### config.mk
export PLATFORM = asap7
export DESIGN_NAME = lamp_fpu_log_iter
export DESIGN_NICKNAME = d
export VERILOG_FILES = /design/src/rtl/lamp_fpu_log_iter.sv
export SDC_FILE = /design/constraint.sdc
export NUM_CORES = 1
export LEC_CHECK = 0
export ABC_AREA = 0
export BUFFER_PORTS_ARGS = -buffer_cell BUFx4_ASAP7_75t_R
export CAP_MARGIN = 20
export CORE_UTILIZATION = 50
export CORNER = BC
export CTS_CLUSTER_SIZE = 40
export DETAILED_ROUTE_END_ITERATION = 10
export PLACE_DENSITY = 0.68
export SLEW_MARGIN = 20
export SYNTH_ARGS = -nofsm -noshare
export SYNTH_HDL_FRONTEND = slang
export SYNTH_SLANG_ARGS = --single-unit
### constraint.sdc
# times in ps, capacitances in fF
create_clock -name clk -period 1030 [get_ports clk]
set_clock_uncertainty 20 [all_clocks]
set_input_delay 154.5 -clock clk [delete_from_list [all_inputs] [get_ports clk]]
set_output_delay 154.5 -clock clk [all_outputs]
set_load 0.5 [all_outputs]
### src/rtl/lamp_fpu_log_iter.sv
// lamp_fpu_log_iter: multi-cycle log2 / ln / log10 unit for the lampFPU datapath.
// It computes the fractional part of log2 by repeated mantissa squaring, one bit
// per cycle, then applies a constant scale for ln/log10. Finally it normalises
// and rounds the result into packed sign/exponent/fraction fields.
module lamp_fpu_log_iter #(
    parameter int LAMP_FLOAT_E_DW = 8,
    parameter int LAMP_FLOAT_F_DW = 7,
    parameter int LOG_ITERS       = LAMP_FLOAT_F_DW + 3,
    parameter int CONST_FW        = LOG_ITERS + 2
) (
    input  logic                       clk,
    input  logic                       rst,
    input  logic                       doLog_i,
    input  logic [1:0]                 mode_i,
    input  logic                       s_op_i,
    input  logic [LAMP_FLOAT_E_DW-1:0] e_op_i,
    input  logic [LAMP_FLOAT_F_DW-1:0] f_op_i,
    input  logic                       isZ_op_i,
    input  logic                       isInf_op_i,
    input  logic                       isSNAN_op_i,
    input  logic                       isQNAN_op_i,
    output logic                       ready_o,
    output logic                       valid_o,
    output logic                       s_res_o,
    output logic [LAMP_FLOAT_E_DW-1:0] e_res_o,
    output logic [LAMP_FLOAT_F_DW-1:0] f_res_o,
    output logic                       isInvalid_o,
    output logic                       isInexact_o
);

    localparam int E_DW  = LAMP_FLOAT_E_DW;
    localparam int F_DW  = LAMP_FLOAT_F_DW;
    localparam int BIAS  = (1 << (E_DW - 1)) - 1;
    localparam int Y_FW  = F_DW + LOG_ITERS;       // fraction bits of the squaring register
    localparam int YW    = Y_FW + 1;               // plus the integer bit
    localparam int SQW   = 2 * YW;                 // full square width
    localparam int IW    = E_DW + 1;               // signed integer part of log2
    localparam int LW    = IW + LOG_ITERS;         // fixed-point log2 value
    localparam int KW    = CONST_FW + 2;           // signed scale constant (holds 1.0 too)
    localparam int PW    = LW + KW;                // full product width
    localparam int PF    = LOG_ITERS + CONST_FW;   // fraction bits of the product
    localparam int LZW   = $clog2(PW);
    localparam int CNT_W = $clog2(LOG_ITERS + 1);

    // Scale constants rounded to nearest at CONST_FW fraction bits; log2 uses exactly 1.0
    // so every mode shares the same product format.
    localparam real LN2_R    = 0.6931471805599453;
    localparam real LG2_R    = 0.3010299956639812;
    localparam int  LN2_INT  = $rtoi(LN2_R * (2.0 ** CONST_FW) + 0.5);
    localparam int  LG2_INT  = $rtoi(LG2_R * (2.0 ** CONST_FW) + 0.5);
    localparam logic signed [KW-1:0] LN2_K  = KW'(LN2_INT);
    localparam logic signed [KW-1:0] LG2_K  = KW'(LG2_INT);
    localparam logic signed [KW-1:0] LOG2_K = KW'(1 << CONST_FW);

    typedef enum logic [2:0] {
        IDLE  = 3'd0,
        ITER  = 3'd1,
        SCALE = 3'd2,
        NORM  = 3'd3,
        DONE  = 3'd4
    } state_t;

    state_t state, state_nxt;

    logic [CNT_W-1:0]        cnt;
    logic [YW-1:0]           y;
    logic [LOG_ITERS-1:0]    frac_bits;
    logic signed [IW-1:0]    int_part;
    logic [1:0]              mode_q;
    logic signed [PW-1:0]    prod;

    // Staged result, copied to the outputs when DONE retires.
    logic                    res_s;
    logic [E_DW-1:0]         res_e;
    logic [F_DW-1:0]         res_f;
    logic                    res_inv;
    logic                    res_inx;

    logic accept;
    assign ready_o = (state == IDLE) && !valid_o;
    assign accept  = doLog_i && ready_o;

    // Special-operand classification, evaluated on the incoming operand.
    logic            spec_hit;
    logic            spec_s;
    logic [E_DW-1:0] spec_e;
    logic [F_DW-1:0] spec_f;
    logic            spec_inv;

    // Special class priority: sNaN, qNaN, zero/subnormal, negative, +inf.
    always_comb begin
        spec_hit = 1'b1;
        spec_s   = 1'b0;
        spec_e   = '1;
        spec_f   = {1'b1, {(F_DW-1){1'b0}}};
        spec_inv = 1'b0;
        if (isSNAN_op_i) begin
            spec_inv = 1'b1;
        end else if (isQNAN_op_i) begin
            spec_inv = 1'b0;
        end else if (isZ_op_i || (e_op_i == '0)) begin
            spec_s = 1'b1;
            spec_f = '0;
        end else if (s_op_i) begin
            spec_inv = 1'b1;
        end else if (isInf_op_i) begin
            spec_f = '0;
        end else begin
            spec_hit = 1'b0;
        end
    end

    // Squaring step: y in [1,2) so y*y lies in [1,4); bit SQW-1 flags y*y >= 2.
    logic [SQW-1:0] sq;
    logic           sq_ge2;
    logic [YW-1:0]  y_nxt;
    assign sq     = SQW'(y) * SQW'(y);
    assign sq_ge2 = sq[SQW-1];
    assign y_nxt  = sq_ge2 ? sq[SQW-1 -: YW] : sq[SQW-2 -: YW];

    // Scale: signed fixed-point log2 times the mode constant, full width kept.
    logic signed [LW-1:0] l_val;
    logic signed [KW-1:0] k_sel;
    logic signed [PW-1:0] l_ext;
    logic signed [PW-1:0] k_ext;
    logic signed [PW-1:0] prod_nxt;

    // Mode constant select; the reserved encoding behaves as log2.
    always_comb begin
        k_sel = LOG2_K;
        case (mode_q)
            2'b01:   k_sel = LN2_K;
            2'b10:   k_sel = LG2_K;
            default: k_sel = LOG2_K;
        endcase
    end

    assign l_val    = {int_part, frac_bits};
    assign l_ext    = {{(PW-LW){l_val[LW-1]}}, l_val};
    assign k_ext    = {{(PW-KW){k_sel[KW-1]}}, k_sel};
    assign prod_nxt = l_ext * k_ext;

    // Normalisation and round-to-nearest-even of the product magnitude.
    logic [PW-1:0]   mag;
    logic [LZW-1:0]  lead;
    logic [LZW-1:0]  shamt;
    logic [PW-1:0]   norm;
    logic [F_DW-1:0] mant_frac;
    logic            guard;
    logic            sticky;
    logic            rnd_up;
    logic [F_DW:0]   mant_sum;
    logic            n_s;
    logic [E_DW-1:0] n_e;
    logic [F_DW-1:0] n_f;
    logic            n_inx;
    int              e_calc;

    // Leading-one detect, shift to hidden-bit position, round, build fields.
    always_comb begin
        mag = prod[PW-1] ? $unsigned(-prod) : $unsigned(prod);
        lead = '0;
        for (int i = 0; i < PW; i++) begin
            if (mag[i]) lead = i[LZW-1:0];
        end
        shamt     = LZW'(PW - 1) - lead;
        norm      = mag << shamt;
        mant_frac = norm[PW-2 -: F_DW];
        guard     = norm[PW-2-F_DW];
        sticky    = |norm[PW-3-F_DW:0];
        rnd_up    = guard & (sticky | mant_frac[0]);
        mant_sum  = {1'b0, mant_frac} + {{F_DW{1'b0}}, rnd_up};
        e_calc    = BIAS - PF + int'(lead) + int'(mant_sum[F_DW]);
        n_s       = prod[PW-1];
        n_e       = e_calc[E_DW-1:0];
        n_f       = mant_sum[F_DW-1:0];
        n_inx     = guard | sticky;
        if (mag == '0) begin
            n_s   = 1'b0;
            n_e   = '0;
            n_f   = '0;
            n_inx = 1'b0;
        end
    end

    // FSM state register.
    always_ff @(posedge clk or negedge rst) begin
        if (!rst) state <= IDLE;
        else      state <= state_nxt;
    end

    // FSM next-state logic.
    always_comb begin
        state_nxt = state;
        case (state)
            IDLE:    if (accept) state_nxt = spec_hit ? DONE : ITER;
            ITER:    if (cnt == '0) state_nxt = SCALE;
            SCALE:   state_nxt = NORM;
            NORM:    state_nxt = DONE;
            DONE:    state_nxt = IDLE;
            default: state_nxt = IDLE;
        endcase
    end

    // Datapath: operand capture, iteration, scaling, staged result.
    always_ff @(posedge clk or negedge rst) begin
        if (!rst) begin
            cnt       <= '0;
            y         <= '0;
            frac_bits <= '0;
            int_part  <= '0;
            mode_q    <= '0;
            prod      <= '0;
            res_s     <= 1'b0;
            res_e     <= '0;
            res_f     <= '0;
            res_inv   <= 1'b0;
            res_inx   <= 1'b0;
        end else begin
            case (state)
                IDLE: begin
                    if (accept) begin
                        mode_q    <= mode_i;
                        int_part  <= $signed({1'b0, e_op_i} - IW'(BIAS));
                        y         <= {1'b1, f_op_i, {LOG_ITERS{1'b0}}};
                        frac_bits <= '0;
                        cnt       <= CNT_W'(LOG_ITERS - 1);
                        if (spec_hit) begin
                            res_s   <= spec_s;
                            res_e   <= spec_e;
                            res_f   <= spec_f;
                            res_inv <= spec_inv;
                            res_inx <= 1'b0;
                        end
                    end
                end
                ITER: begin
                    y         <= y_nxt;
                    frac_bits <= {frac_bits[LOG_ITERS-2:0], sq_ge2};
                    cnt       <= cnt - 1'b1;
                end
                SCALE: begin
                    prod <= prod_nxt;
                end
                NORM: begin
                    res_s   <= n_s;
                    res_e   <= n_e;
                    res_f   <= n_f;
                    res_inv <= 1'b0;
                    res_inx <= n_inx;
                end
                default: begin
                end
            endcase
        end
    end

    // Output registers: updated together with the one-cycle valid strobe.
    always_ff @(posedge clk or negedge rst) begin
        if (!rst) begin
            valid_o     <= 1'b0;
            s_res_o     <= 1'b0;
            e_res_o     <= '0;
            f_res_o     <= '0;
            isInvalid_o <= 1'b0;
            isInexact_o <= 1'b0;
        end else begin
            valid_o <= (state == DONE);
            if (state == DONE) begin
                s_res_o     <= res_s;
                e_res_o     <= res_e;
                f_res_o     <= res_f;
                isInvalid_o <= res_inv;
                isInexact_o <= res_inx;
            end
        end
    end

endmodule

### asap7_excerpts/config.mk
# Excerpt of asap7/config.mk
# A value set with ?= is a default, which the design's own settings replace.
export DONT_USE_CELLS          = *x1p*_ASAP7* *xp*_ASAP7*
export DONT_USE_CELLS          += SDF* ICG*
export IO_PLACER_H             ?= M4
export IO_PLACER_V             ?= M5
export MIN_ROUTING_LAYER       ?= M2
export MIN_CLK_ROUTING_LAYER   ?= M4
export MAX_ROUTING_LAYER       ?= M7
### asap7_excerpts/tech.lef
# Excerpt of asap7/lef/asap7_tech_1x_201209.lef
LAYER M1
  TYPE ROUTING ;
  DIRECTION VERTICAL ;
  PITCH 0.036 ;
  WIDTH 0.018 ;
END M1
LAYER M2
  TYPE ROUTING ;
  DIRECTION HORIZONTAL ;
  WIDTH 0.018 ;
  PITCH 0.045 0.036 ;
END M2
LAYER M3
  TYPE ROUTING ;
  DIRECTION VERTICAL ;
  PITCH 0.036 ;
  WIDTH 0.018 ;
END M3
LAYER M4
  TYPE ROUTING ;
  DIRECTION HORIZONTAL ;
  PITCH 0.048 ;
  WIDTH 0.024 ;
END M4
LAYER M5
  TYPE ROUTING ;
  DIRECTION VERTICAL ;
  PITCH 0.048 ;
  WIDTH 0.024 ;
END M5
LAYER M6
  TYPE ROUTING ;
  DIRECTION HORIZONTAL ;
  PITCH 0.064 ;
  WIDTH 0.032 ;
END M6
LAYER M7
  TYPE ROUTING ;
  DIRECTION VERTICAL ;
  PITCH 0.064 ;
  WIDTH 0.032 ;
  TYPE ROUTING ;
  DIRECTION VERTICAL ;
END M7
# Excerpt of asap7/lef/asap7sc7p5t_28_R_1x_220121a.lef
SITE asap7sc7p5t
  CLASS CORE ;
  SIZE 0.054 BY 0.270 ;
END asap7sc7p5t
### asap7_excerpts/setRC.tcl
# Excerpt of asap7/setRC.tcl
# kohm/um and fF/um, for estimates until the routed wires are extracted.
set_layer_rc -layer M2 -resistance 4.62311E-02 -capacitance 1.84542E-01
set_layer_rc -layer M3 -resistance 3.63251E-02 -capacitance 1.53955E-01
set_layer_rc -layer M4 -resistance 2.03083E-02 -capacitance 1.89434E-01
set_layer_rc -layer M5 -resistance 1.93005E-02 -capacitance 1.71593E-01
set_layer_rc -layer M6 -resistance 1.18619E-02 -capacitance 1.76146E-01
set_layer_rc -layer M7 -resistance 1.25311E-02 -capacitance 1.47030E-01
set_wire_rc -signal -resistance 3.23151E-02 -capacitance 1.73323E-01
set_wire_rc -clock -resistance 5.13971E-02 -capacitance 1.44549E-01
### asap7_excerpts/cells.lib
/* An excerpt, not the whole library; the values are those that the flow read. Cells: for some kinds
   of gate, the type with the most total area after synthesis of the first run. It also covers part
   of the worst setup path after layout of the first run. Delay tables are given for some arcs of
   that path. The other tables are samples, cut to their first index points. All files have the
   units and conditions of the first. Everything else is left out. */
/* asap7/lib/NLDM/asap7sc7p5t_INVBUF_RVT_FF_nldm_220122.lib.gz */
library (asap7sc7p5t_INVBUF_RVT_FF_nldm_211120) {
  delay_model : table_lookup;
  capacitive_load_unit (1,ff);
  leakage_power_unit : "1pW";
  time_unit : "1ps";
  voltage_unit : "1V";
  nom_temperature : 0;
  nom_voltage : 0.77;
  operating_conditions (PVT_0P77V_0C) {
    process : 1;
    temperature : 0;
    voltage : 0.77;
  }
  cell (INVx1_ASAP7_75t_R) {
    area : 0.04374;
    leakage_power () {
      value : 32.6162;
    }
    pin (Y) {
      direction : output;
      function : "!A";
      max_capacitance : 46.08;
    }
    pin (A) {
      direction : input;
      capacitance : 0.683716;
      rise_capacitance : 0.683678;
      fall_capacitance : 0.683716;
    }
  }
}
/* asap7/lib/NLDM/asap7sc7p5t_SIMPLE_RVT_FF_nldm_211120.lib.gz */
library (asap7sc7p5t_SIMPLE_RVT_FF_nldm_250407) {
  lu_table_template (delay_template_7x7) {
    variable_1 : input_net_transition;
    variable_2 : total_output_net_capacitance;
  }
  power_lut_template (power_template_7x7) {
    variable_1 : input_transition_time;
    variable_2 : total_output_net_capacitance;
  }
  cell (FAx1_ASAP7_75t_R) {
    area : 0.20412;
    cell_leakage_power : 145.43;
    leakage_power () {
      value : 145.43;
    }
    pin (CON) {
      direction : output;
      function : "(!A * !B) + (!A * !CI) + (!B * !CI)";
      max_capacitance : 46.08;
      internal_power () {
        related_pin : "CI";
        rise_power (power_template_7x7) {
          index_1 ("5, 10");
          index_2 ("0.72, 1.44, 2.88");
          values ( \
            "0.563796, 0.567679, 0.570539", \
            "0.555499, 0.561588, 0.566847" \
          );
        }
      }
    }
    pin (SN) {
      direction : output;
      function : "(A * B * !CI) + (A * !B * CI) + (!A * B * CI) + (!A * !B * !CI)";
      max_capacitance : 46.08;
      timing () {
        related_pin : "A";
        timing_sense : non_unate;
        timing_type : combinational;
        cell_fall (delay_template_7x7) {
          index_1 ("5, 10, 20, 40, 80, 160, 320");
          index_2 ("0.72, 1.44, 2.88, 5.76, 11.52, 23.04, 46.08");
          values ( \
            "26.9074, 35.9573, 53.8866, 89.5446, 160.719, 303.03, 587.386", \
            "28.2328, 37.3191, 55.275, 90.941, 162.141, 304.508, 589.011", \
            "30.541, 39.719, 57.7367, 93.4378, 164.741, 307.017, 591.633", \
            "34.4299, 43.9708, 62.355, 98.2969, 169.592, 311.942, 596.311", \
            "40.7412, 51.1259, 70.4789, 107.418, 179.176, 321.575, 606.08", \
            "49.6909, 61.5897, 83.4369, 123.359, 197.517, 340.925, 625.303", \
            "63.1944, 77.2056, 102.421, 147.541, 228.737, 377.575, 664.641" \
          );
        }
      }
    }
    pin (A) {
      direction : input;
      capacitance : 2.04328;
      rise_capacitance : 2.04328;
      fall_capacitance : 2.0414;
    }
    pin (B) {
      direction : input;
      capacitance : 2.24198;
      rise_capacitance : 2.23871;
      fall_capacitance : 2.24198;
    }
    pin (CI) {
      direction : input;
      capacitance : 1.65129;
      rise_capacitance : 1.64904;
      fall_capacitance : 1.65129;
    }
  }
  cell (XNOR2x2_ASAP7_75t_R) {
    area : 0.16038;
    cell_leakage_power : 154.365;
    leakage_power () {
      value : 154.365;
    }
    pin (Y) {
      direction : output;
      function : "(A * B) + (!A * !B)";
      max_capacitance : 92.16;
    }
    pin (A) {
      direction : input;
      capacitance : 1.08224;
      rise_capacitance : 1.07583;
      fall_capacitance : 1.08224;
    }
    pin (B) {
      direction : input;
      capacitance : 1.01434;
      rise_capacitance : 1.01434;
      fall_capacitance : 0.918217;
    }
  }
  cell (XOR2x2_ASAP7_75t_R) {
    area : 0.16038;
    pin (Y) {
      direction : output;
      function : "(A * !B) + (!A * B)";
      max_capacitance : 92.16;
      timing () {
        related_pin : "B";
        timing_sense : non_unate;
        timing_type : combinational;
        cell_rise (delay_template_7x7) {
          index_1 ("5, 10, 20, 40, 80, 160, 320");
          index_2 ("1.44, 2.88, 5.76, 11.52, 23.04, 46.08, 92.16");
          values ( \
            "23.7563, 26.3745, 30.8549, 38.8895, 54.2573, 84.6917, 145.422", \
            "25.3921, 28.0178, 32.4869, 40.5247, 55.8974, 86.3347, 147.082", \
            "28.3523, 30.9757, 35.4471, 43.4804, 58.8523, 89.293, 150.045", \
            "32.7811, 35.3928, 39.8584, 47.8967, 63.2699, 93.7107, 154.458", \
            "39.2371, 41.8523, 46.3264, 54.3679, 69.7531, 100.177, 160.907", \
            "48.7828, 51.403, 55.8866, 63.9474, 79.327, 109.777, 170.522", \
            "63.5591, 66.2051, 70.6985, 78.7952, 94.2042, 124.651, 185.44" \
          );
        }
      }
    }
    pin (A) {
      direction : input;
      capacitance : 0.995826;
      rise_capacitance : 0.918719;
      fall_capacitance : 0.995826;
    }
    pin (B) {
      direction : input;
      capacitance : 1.08174;
      rise_capacitance : 1.08174;
      fall_capacitance : 1.0752;
    }
  }
}
/* asap7/lib/NLDM/asap7sc7p5t_SEQ_RVT_FF_nldm_220123.lib */
library (asap7sc7p5t_SEQ_RVT_FF_nldm_220123) {
  power_lut_template (passive_power_template_7x1) {
    variable_1 : input_transition_time;
  }
  cell (DFFASRHQNx1_ASAP7_75t_R) {
    area : 0.37908;
    leakage_power () {
      value : 190.671;
    }
    pin (QN) {
      direction : output;
      function : "IQN";
      max_capacitance : 46.08;
    }
    pin (CLK) {
      direction : input;
      capacitance : 0.503152;
      rise_capacitance : 0.503152;
      fall_capacitance : 0.502958;
      internal_power () {
        when : "(!D * !RESETN * !SETN * !QN)";
        rise_power (passive_power_template_7x1) {
          index_1 ("5, 10, 20");
          values ( \
            "0.3345, 0.32966, 0.324972" \
          );
        }
      }
    }
    pin (D) {
      direction : input;
      capacitance : 0.623429;
      rise_capacitance : 0.623429;
      fall_capacitance : 0.620511;
    }
    pin (RESETN) {
      direction : input;
      capacitance : 0.802909;
      rise_capacitance : 0.802909;
      fall_capacitance : 0.800303;
    }
    pin (SETN) {
      direction : input;
      capacitance : 1.16446;
      rise_capacitance : 1.16211;
      fall_capacitance : 1.16446;
    }
    ff (IQN,IQNN) {
      clear : "!SETN";
      clocked_on : "CLK";
      next_state : "!D";
      preset : "!RESETN";
    }
  }
}
* Word level (Yosys, flattened, before mapping)
Cells that the tools add are included.
** Word-level totals
- Flip-flop bits (word level) :: 116
- Bits of input ports :: 25
- Output and inout port bits :: 20
- Word-level logic and storage cells :: 136
** Operators by class
- Add/sub/neg operators :: 7
- $mul :: 2
- Eq/ne operators :: 9
- Shifts and indexed selects :: 1
- Muxes and demuxes :: 81
- Bitwise gates (word level) :: 3
- Reductions and logical operators :: 15
** Operators with widths (count)
- two-way mux 6 bit :: 31
- two-way mux 7 bit :: 8
- multiplier 18 x 18 -> 36 bit :: 1
- two-way mux 18 bit :: 2
- case mux 18 bit (2 select lines) :: 1
- zero test 33 bit :: 1
- multiplier 19 x 14 -> 33 bit :: 1
- two-way mux 33 bit :: 1
- negation 33 bit :: 1
- << shifter 33 x 6 -> 32 bit :: 1
- case mux 13 bit (2 select lines) :: 1
- two-way mux 8 bit :: 3
- OR reduction 24 bit :: 1
- two-way mux 1 bit :: 21
- case mux 10 bit (2 select lines) :: 1
- case mux 8 bit (2 select lines) :: 1
- case mux 7 bit (2 select lines) :: 1
- case mux 3 bit (4 select lines) :: 1
- two-way mux 10 bit :: 1
- two-way mux 3 bit :: 3
- subtractor 8 x 7 -> 9 bit (second input constant) :: 1
- adder 7 x 1 -> 8 bit :: 1
- adder 7 x 6 -> 8 bit (first input constant) :: 1
- adder 8 x 1 -> 8 bit :: 1
- other kinds (22) :: 32

* Longest topological paths before layout
Gate-level depths: netlist of the first run.
- Depth after elaboration :: 43
- Gate-level depth with buffers :: 40
- Depth with buffers taken out :: 38

* Least setup slack after synthesis of the first run
No wires, ideal clock.
- Path kind :: reg2reg
- Start :: reg y[6]
- End :: reg y[14]
- Setup time :: 14.7 ps
- Data arrival time :: 875.1 ps
- Required time :: 995.3 ps
- Setup slack :: 120.2 ps
- Stages on the path, launching flop included :: 36
- Path buffers :: 2
- Period minus slack after synthesis :: 909.8 ps
- Cell sequence :: DFFASRHQNx1 > BUFx2 > BUFx2 > OR2x2 > FAx1 > XNOR2x2 > XNOR2x2 > AND2x2 > FAx1 > XOR2x2 > FAx1 > AO21x1 > AO221x1 > OA222x2 > OAI22x1 > AO21x1 > AND2x2 > FAx1 > MAJx2 > MAJx2 > MAJx2 > MAJx2 > MAJx2 > MAJx2 > OA21x2 > OA21x2 > OA22x2 > OA21x2 > OA21x2 > OA22x2 > OA211x2 > OA22x2 > OAI22x1 > XNOR2x2 > AO221x1 > OA21x2
** Between the ends
- Cells in the longest elaborated chain, start to end :: 3
** RTL lines
- start, declared :: RTL line 66 : logic [YW-1:0] y;
- start signal, assigned :: RTL line 225 : y <= {1'b1, f_op_i, {LOG_ITERS{1'b0}}};
- start signal, assigned :: RTL line 238 : y <= y_nxt;
- multiplier 18 x 18 -> 36 bit :: RTL line 117 : assign sq = SQW'(y) * SQW'(y);
- two-way mux 18 bit :: RTL line 119 : assign y_nxt = sq_ge2 ? sq[SQW-1 -: YW] : sq[SQW-2 -: YW];
- case mux 18 bit (2 select lines) :: RTL line 220 : case (state)
No other way between the ends.
A chain may end at the register's enable or synchronous reset.

* Worst setup path after layout of the first run
- Start :: reg mode_q[1]
- End :: reg prod[28]
** Between the ends
- Cells in the longest elaborated chain, start to end :: 3
- Elaborated cells between the ends (all ways) :: 4
- Classes of those cells :: mul: 1; eq/ne: 2; mux: 1
** RTL lines
- start, declared :: RTL line 69 : logic [1:0] mode_q;
- start signal, assigned :: RTL line 223 : mode_q <= mode_i;
- == test 2 bit / == test 2 x 1 -> 1 bit (equally long branches) :: RTL line 131 : case (mode_q)
- case mux 13 bit (2 select lines) (*) :: RTL line 131
- multiplier 19 x 14 -> 33 bit (*) :: RTL line 141 : assign prod_nxt = l_ext * k_ext;
- end signal, assigned :: RTL line 243 : prod <= prod_nxt;
- end, declared :: RTL line 70 : logic signed [PW-1:0] prod;
Mark *: on every way between the ends. The rest lies on a longest branch, timed or not.

* The excerpt's cells in the synthesized netlist of the first run
** Cells by type
- FAx1 :: count 258, area 52.663 um^2
- DFFASRHQNx1 :: count 112, area 42.457 um^2
- XNOR2x2 :: count 216, area 34.642 um^2
- INVx1 :: count 497, area 21.739 um^2
- XOR2x2 :: count 86, area 13.793 um^2
- types not in the excerpt (43) :: count 1761, area 177.759 um^2
- total :: count 2930, area 343.053 um^2

* Worst setup path after layout of the first run, arc by arc
Loads are pin plus wire capacitance. Wire resistance can move a delay away from a plain table lookup.
** Start of the path
- Path kind :: reg2reg
- Launch clock arrival :: 46.7 ps
** Arcs
- DFFASRHQNx1 :: pins CLK->QN, edges rise->rise, wire delay to the input 0.0 ps, slew at the input 17.1 ps, fanout 12, load 10.49 fF, cell delay 72.5 ps
- INVx1 :: pins A->Y, edges rise->fall, wire delay to the input 0.8 ps, slew at the input 74.0 ps, fanout 21, load 16.89 fF, cell delay 61.6 ps
- NAND2x1 :: pins B->Y, edges fall->rise, wire delay to the input 5.6 ps, slew at the input 100.6 ps, fanout 2, load 2.22 fF, cell delay 29.7 ps
- NAND2x1 :: pins B->Y, edges rise->fall, wire delay to the input 0.3 ps, slew at the input 34.8 ps, fanout 1, load 0.77 fF, cell delay 8.8 ps
- BUFx3 :: pins A->Y, edges fall->fall, wire delay to the input 0.1 ps, slew at the input 11.6 ps, fanout 23, load 21.00 fF, cell delay 25.0 ps
- AND2x2 :: pins B->Y, edges fall->fall, wire delay to the input 10.7 ps, slew at the input 53.2 ps, fanout 2, load 1.92 fF, cell delay 26.6 ps
- AO21x1 :: pins B->Y, edges fall->fall, wire delay to the input 0.2 ps, slew at the input 10.0 ps, fanout 1, load 1.48 fF, cell delay 18.3 ps
- NAND2x1 :: pins B->Y, edges fall->rise, wire delay to the input 0.2 ps, slew at the input 12.2 ps, fanout 1, load 2.08 fF, cell delay 12.3 ps
- FAx1 :: pins A->SN, edges rise->fall, wire delay to the input 0.1 ps, slew at the input 18.7 ps, fanout 2, load 1.84 fF, cell delay 44.2 ps
- XOR2x2 :: pins B->Y, edges fall->rise, wire delay to the input 0.1 ps, slew at the input 42.0 ps, fanout 2, load 1.93 fF, cell delay 33.9 ps
- XOR2x2 :: pins B->Y, edges rise->rise, wire delay to the input 0.2 ps, slew at the input 11.1 ps, fanout 1, load 2.13 fF, cell delay 26.9 ps
- FAx1 :: pins A->SN, edges rise->fall, wire delay to the input 0.2 ps, slew at the input 11.1 ps, fanout 1, load 0.72 fF, cell delay 28.5 ps
- [... 14 more ...]
- OAI22x1 :: pins B1->Y, edges fall->rise, wire delay to the input 0.1 ps, slew at the input 9.8 ps, fanout 2, load 2.94 fF, cell delay 15.9 ps
- FAx1 :: pins CI->CON, edges rise->fall, wire delay to the input 0.2 ps, slew at the input 37.4 ps, fanout 2, load 2.01 fF, cell delay 25.5 ps
- MAJx2 :: pins A->Y, edges fall->fall, wire delay to the input 0.1 ps, slew at the input 33.5 ps, fanout 1, load 1.29 fF, cell delay 26.4 ps
- MAJx2 :: pins C->Y, edges fall->fall, wire delay to the input 0.2 ps, slew at the input 10.1 ps, fanout 2, load 2.44 fF, cell delay 22.5 ps
- MAJx2 :: pins C->Y, edges fall->fall, wire delay to the input 0.2 ps, slew at the input 13.2 ps, fanout 1, load 1.15 fF, cell delay 21.1 ps
- MAJx2 :: pins C->Y, edges fall->fall, wire delay to the input 0.1 ps, slew at the input 9.8 ps, fanout 2, load 2.26 fF, cell delay 22.2 ps
- MAJx2 :: pins C->Y, edges fall->fall, wire delay to the input 0.1 ps, slew at the input 12.6 ps, fanout 1, load 1.11 fF, cell delay 20.9 ps
- MAJx2 :: pins C->Y, edges fall->fall, wire delay to the input 0.1 ps, slew at the input 9.7 ps, fanout 2, load 2.27 fF, cell delay 22.2 ps
- MAJx2 :: pins C->Y, edges fall->fall, wire delay to the input 0.1 ps, slew at the input 12.6 ps, fanout 1, load 1.13 fF, cell delay 20.9 ps
- MAJx2 :: pins C->Y, edges fall->fall, wire delay to the input 0.1 ps, slew at the input 10.1 ps, fanout 1, load 0.99 fF, cell delay 20.0 ps
- XNOR2x2 :: pins B->Y, edges fall->rise, wire delay to the input 0.1 ps, slew at the input 8.8 ps, fanout 1, load 0.68 fF, cell delay 20.2 ps
- AO21x1 :: pins A2->Y, edges rise->rise, wire delay to the input 0.0 ps, slew at the input 6.6 ps, fanout 1, load 0.69 fF, cell delay 12.7 ps
** End of the path
- Data arrival time :: 980.4 ps
- Required time :: 1042.8 ps
- Setup slack :: 62.5 ps

==> results of run 1 <==
-- layout by cell type, fill, tap and decap left out, drive strengths merged, types with 108 or more instances in the layout --
| master | count |
|---|---|
| INV | 498 |
| FA | 258 |
| XNOR2 | 216 |
| NOR2 | 199 |
| AO21 | 159 |
| OA21 | 148 |
| NAND2 | 133 |
| AND2 | 122 |
| DFFASRHQN | 112 |
| TIEHI | 112 |
| OR3 | 108 |
-- flip-flops by register name (all words and copies together) (netlist names), 7 cells and up --
name,count
y,18
e_res_o,7
res_e,7
f_res_o,7
frac_bits,10
prod,31
int_part,9
res_f,7
-- metal layers --
metal / vias up / track usage
M4: 100 / 0.0179
M6: 2 / 0
M7: - / 0
M1: 8952 / -
M2: 14500 / 0.270
M5: 3 / 0.0131
M3: 1581 / 0.238
-- synthesized netlist by cell type, types with 7 or more instances --
cell | count | share of area
INVx1 | 497 | 0.063
AND5x1 | 9 | 0.0031
AND3x1 | 99 | 0.025
AND2x2 | 122 | 0.031
OA22x2 | 12 | 0.0051
OAI21x1 | 65 | 0.022
XNOR2x2 | 216 | 0.10
MAJx2 | 89 | 0.034
OA21x2 | 148 | 0.044
XOR2x2 | 86 | 0.040
OR4x1 | 26 | 0.0077
FAx1 | 258 | 0.15
NOR3x1 | 7 | 0.0033
BUFx3 | 7 | 0.0018
OA211x2 | 67 | 0.023
OR3x1 | 108 | 0.028
DFFASRHQNx1 | 112 | 0.12
AOI21x1 | 47 | 0.016
AO221x1 | 29 | 0.012
AOI221x1 | 8 | 0.0048
AO22x1 | 16 | 0.0061
NOR2x1 | 199 | 0.051
AND4x1 | 30 | 0.0089
BUFx2 | 177 | 0.038
AO32x1 | 20 | 0.0068
NAND2x1 | 133 | 0.034
OR2x2 | 78 | 0.020
OAI22x1 | 12 | 0.0051
NAND3x1 | 7 | 0.0033
AOI22x1 | 23 | 0.0098
AOI211x1 | 14 | 0.0071
AO21x1 | 156 | 0.040
AO31x2 | 9 | 0.0061
-- logic make-up after synthesis --
| logic type | synth area share |
|---|---|
| other cells | 0.000128 |
| compound gates | 0.222 |
| buf+inv | 0.105 |
| flops | 0.124 |
| xor+xnor | 0.141 |
| simple gates | 0.220 |
| fa+ha+maj | 0.188 |
-- worst register-to-register path, delay by kind of cell (launching register included) --
family                     cells  stage delay (ps)
buffers and inverters          6              145
AOI/OAI and AO/OA              8              148
xor gates and xnor gates       3               81
adders and majority gates     16              393
and+or+nand+nor                4               94
DFF                            1               72
-- how the worst min path moves through the flow --
stage | startpoint | endpoint
4_1_cts | res_e[7]$_DFFE_PN0P_ | res_e[7]$_DFFE_PN0P_
6_report | res_e[7]$_DFFE_PN0P_ | res_e[7]$_DFFE_PN0P_
2_1_floorplan | res_e[1]$_DFFE_PN0P_ | res_e[1]$_DFFE_PN0P_
5_1_grt | res_e[7]$_DFFE_PN0P_ | res_e[7]$_DFFE_PN0P_
3_5_place_dp | res_e[7]$_DFFE_PN0P_ | res_e[7]$_DFFE_PN0P_
3_3_place_gp | res_e[7]$_DFFE_PN0P_ | res_e[7]$_DFFE_PN0P_
-- metrics by stage --
stage / hold slack [ps] / setup WS [ps]
floorplan: 18.5 / 120
global placement: 20.4 / 83.8
detailed placement: 20.6 / 77.6
CTS: 20.7 / 73.6
global route: 21.7 / 37.7
finish: 20.9 / 62.5
-- layout make-up --
| class | instances | area (um^2) |
|---|---|---|
| multi-input cells | 2130 | 264 |
| clock inverters | 6 | 1.74 |
| tie cells | 112 | 4.90 |
| repair buffers | 78 | 7.52 |
| clock buffers | 10 | 1.81 |
| well taps | 241 | 7.03 |
| flip-flops and latches | 112 | 42.5 |
| inverters | 497 | 21.7 |
| fillers | 3595 | 326 |
==> impl_metrics.ini, run 1 <==
[run_status]
status = complete, no violations

[critical_path]
r2r_start = mode_q[1]$_DFFE_PN0P_
startpoint = mode_q[1]$_DFFE_PN0P_
path_common_cell = MAJx2
critPathTopFamily = adder cells
crit_end = prod[28]$_DFFE_PN0P_
worst-path-stages = 37
path_class = flop to flop
max_stage_delay_ps = 72
r2r_cells = 37
regToRegSetupSlack_ps = 62
r2r-end = prod[28]$_DFFE_PN0P_
crit_path_end_kind = flop
cp.buffers_inverters = 6
worstPathArrival_ps = 980
cpMaxStageDelayCell = DFFASRHQNx1
cp_max_fo = 23
cp.required_ps = 1043
cp-start-kind = flop

[cts]
cts_made_buffers = 9
cts.path.max_buffers = 2
cts-root-buf = BUFx8
tritoncts = built
cts_setup_buffers = 0
postCtsHoldBufs = 0
htreeDepth = 3
cts_resized = 0
clkSlewWorstSetupHoldPaths_ps = 18
clk_latency_ps = 49
cts.sinks = 112

[detailed_routing]
drt_iter0_drc = 707
drt-m2-wl_um = 2670
post_drt_wl_per_cell_um = 2.32
vias = 25100
wl_m4_um = 716
routed_wl_um = 7380
wl_m3_um = 3890
vias_per_cell = 7.89
drc = 0
ant_nets = 0
drt_first_pass_iters = 4

[flow_run]
cap_viol_max_count = 0

[synthesis]
ys_ff_latch = 112
yosys_warnings = 1
syn_area_per_cell_um2 = 0.117
async_reset_ff_frac = 1.00
synth_cell_types = 48
seq_area_frac_synth = 0.124
synthCells = 2930
syn_area_um2 = 343
synth_ff_type = DFFASRHQNx1

[grt]
grt_pass1_wl_um = 11800
grt_start_max_net_pins = 62
grt_use_total = 0.111
gr-total-overflow = 0
grt_pass1_vias = 22800

[floorplan]
io_pins = 45
initial_core_util = 0.506
rows = 96
die_area_um2 = 795
die_y_um = 28.2
core_area_um2 = 677
die_w_um = 28.2

[sta]
finalMaxSlewViolations = 0
relSlewSlack = 0.270
max_freq_mhz = 1030
period_needed_ps = 968
rsz0062_at_grt = no
fin_tns_setup_ps = 0
worst_slew_pin_slew_ps = 234
hold_viol = 0
setup_viol = 0
period_share = 0.939

[min_path]
hp-class = flop to flop
hold_depth = 1

[finish]
fin_area_um2 = 352
final_nets = 3223
diodes = 0
drive_gt1_frac = 0.324
final_util = 0.519
stdcell_count = 3186
syn_to_final_growth_pct = 2.50

[place]
dp_cells = 3170
gp_congestion = 0.618
placed_area_um2 = 348
hpwl_um = 6030
numPortBuffers = 44
Power of run 1 is left out: the tool's default activity adds up to more than one toggle a clock period on the data nets, which glitch-free logic cannot reach.
==> run 2, diff against run 1 <==
Settings changed: HOLD_SLACK_MARGIN from default to 6.0.
Clock period 1030 ps to 970 ps, I/O delays scaled along.
==> run 2 against run 1 <==
  * Routed wire length decreased by 0.31%
  * Fmax rose by 6.2%
  * Sequential cell count stayed put
  * Register-to-register slack worse by 4 ps
  * First-iteration DRC count grew 5.2%
  * Hold slack about the same
  * Setup slack worse by 3.7 ps
  * Via count fell by 0.55%
  * Die area unchanged
  * Utilization up 0.075 points
  * Non-clock buffer count up 11
  * Critical path depth increased by 1
  * Critical endpoint is now y[14]$_DFFE_PN0P_
  * Largest cell class unchanged
==> impl_metrics.ini, run 2 (synthesized netlist as in run 1, its figures left out) <==
[finish]
syn_to_final_growth_pct = 2.65
final_common_cell = INVx1
final_nets = 3234
fill_cells = 3552
final_cell_mix = INVx1 (497), FAx1 (258), XNOR2x2 (216)
regMostFlops = prod
fin_area_um2 = 352
reg_top3 = prod (31), y (18), frac_bits (10)
drive_gt1_frac = 0.326
final_util = 0.520
diodes = 0
largest_reg_flops = 31

[cts]
cts_made_buffers = 9
tritoncts = built
postCtsHoldBufs = 0
htreeDepth = 3
cts.path.max_buffers = 2
cts_setup_buffers = 0
cts_resized = 0
clkSlewWorstSetupHoldPaths_ps = 19
clk_latency_ps = 48
cts.sinks = 112
cts-root-buf = BUFx8

[min_path]
hp-class = flop to flop
hold_depth = 1

[detailed_routing]
ant_nets = 0
drc = 0
drt_iter0_drc = 744
routed_wl_um = 7360
vias = 25000
drt_first_pass_iters = 4
post_drt_wl_per_cell_um = 2.30
vias_per_cell = 7.82

[sta]
setup_viol = 0
finalMaxSlewViolations = 0
period_needed_ps = 911
worst_slew_pin_slew_ps = 201
fin_tns_setup_ps = 0
hold_viol = 0
rsz0062_at_grt = no
finalHoldWorstSlack_ps = 20.9
max_freq_mhz = 1100
period_share = 0.939
relSlewSlack = 0.373

[run_status]
status = complete, no violations

[critical_path]
path_common_cell = INVx1
cpMaxStageDelayCell = DFFASRHQNx1
worstPathArrival_ps = 927
path_class = flop to flop
max_stage_delay_ps = 65
cp_max_fo = 8
cp.required_ps = 986
cp.buffers_inverters = 7
crit_path_end_kind = flop
critPathTopFamily = adder cells
r2r_cells = 38
cp-start-kind = flop
worst-path-stages = 38

[flow_run]
cap_viol_max_count = 0

[place]
gp_congestion = 0.627
placed_area_um2 = 349
numPortBuffers = 44
hpwl_um = 6020

[floorplan]
die_w_um = 28.2
die_area_um2 = 795
core_area_um2 = 677
die_y_um = 28.2
io_pins = 45
rows = 96
initial_core_util = 0.506

[grt]
grt_use_total = 0.112
grt_pass1_vias = 23000
grt_pass1_wl_um = 11800
grt_start_max_net_pins = 64
gr-total-overflow = 0
==> run 2: worst reg2reg max path, delay by kind of cell, from the launching register on <==
kind            cells  stage delay, ps
xor+xnor            1              25
simple gates        4              61
compound gates     14             289
buf+inv             7             105
flops               1              65
fa+ha+maj          12             335
==> run 2: final timing paths <==
path,start,to,slack [ps]
worst max-delay path,y[5]$_DFFE_PN0P_,y[14]$_DFFE_PN0P_,59
max in group asynchronous,rst,int_part[0]$_DFFE_PN0P_,727
worst min-delay path,res_f[2]$_DFFE_PN0P_,res_f[2]$_DFFE_PN0P_,21
min in group asynchronous,rst,f_res_o[6]$_DFFE_PN0P_,89
worst min register to register,res_f[2]$_DFFE_PN0P_,res_f[2]$_DFFE_PN0P_,21
worst max register to register,y[5]$_DFFE_PN0P_,y[14]$_DFFE_PN0P_,59
==> run 2: layout make-up <==
| class | count | area, um^2 | area share |
|---|---|---|---|
| multi-input combinational | 2130 | 264 | 0.751 |
| tie | 112 | 4.90 | 0.0139 |
| sequential | 112 | 42.5 | 0.121 |
| clock inverter | 6 | 1.34 | 0.00381 |
| clock buffer | 10 | 1.75 | 0.00497 |
| timing repair buffer | 89 | 8.49 | 0.0241 |
| inverter | 497 | 21.7 | 0.0617 |
| tap | 241 | 7.03 | 0.0200 |
==> run 2: through the flow <==
step	cells	setup slack (ps)
final	3197	58.8
after global routing	3197	21.6
after CTS	3197	55.7
after detailed placement	3181	61.4
after global placement	3181	78.3
after floorplan	3041	60.2
==> run 2: layer usage <==
layer,GRT usage,wire (um),vias up
M1,-,-,8969
M2,0.269,2680,14400
M3,0.238,3870,1554
M4,0.0186,706,96
M5,0.0134,100,4
M6,0.0000777,1,2
M7,0.000842,6,-
Power of run 2 is left out for the same reason.
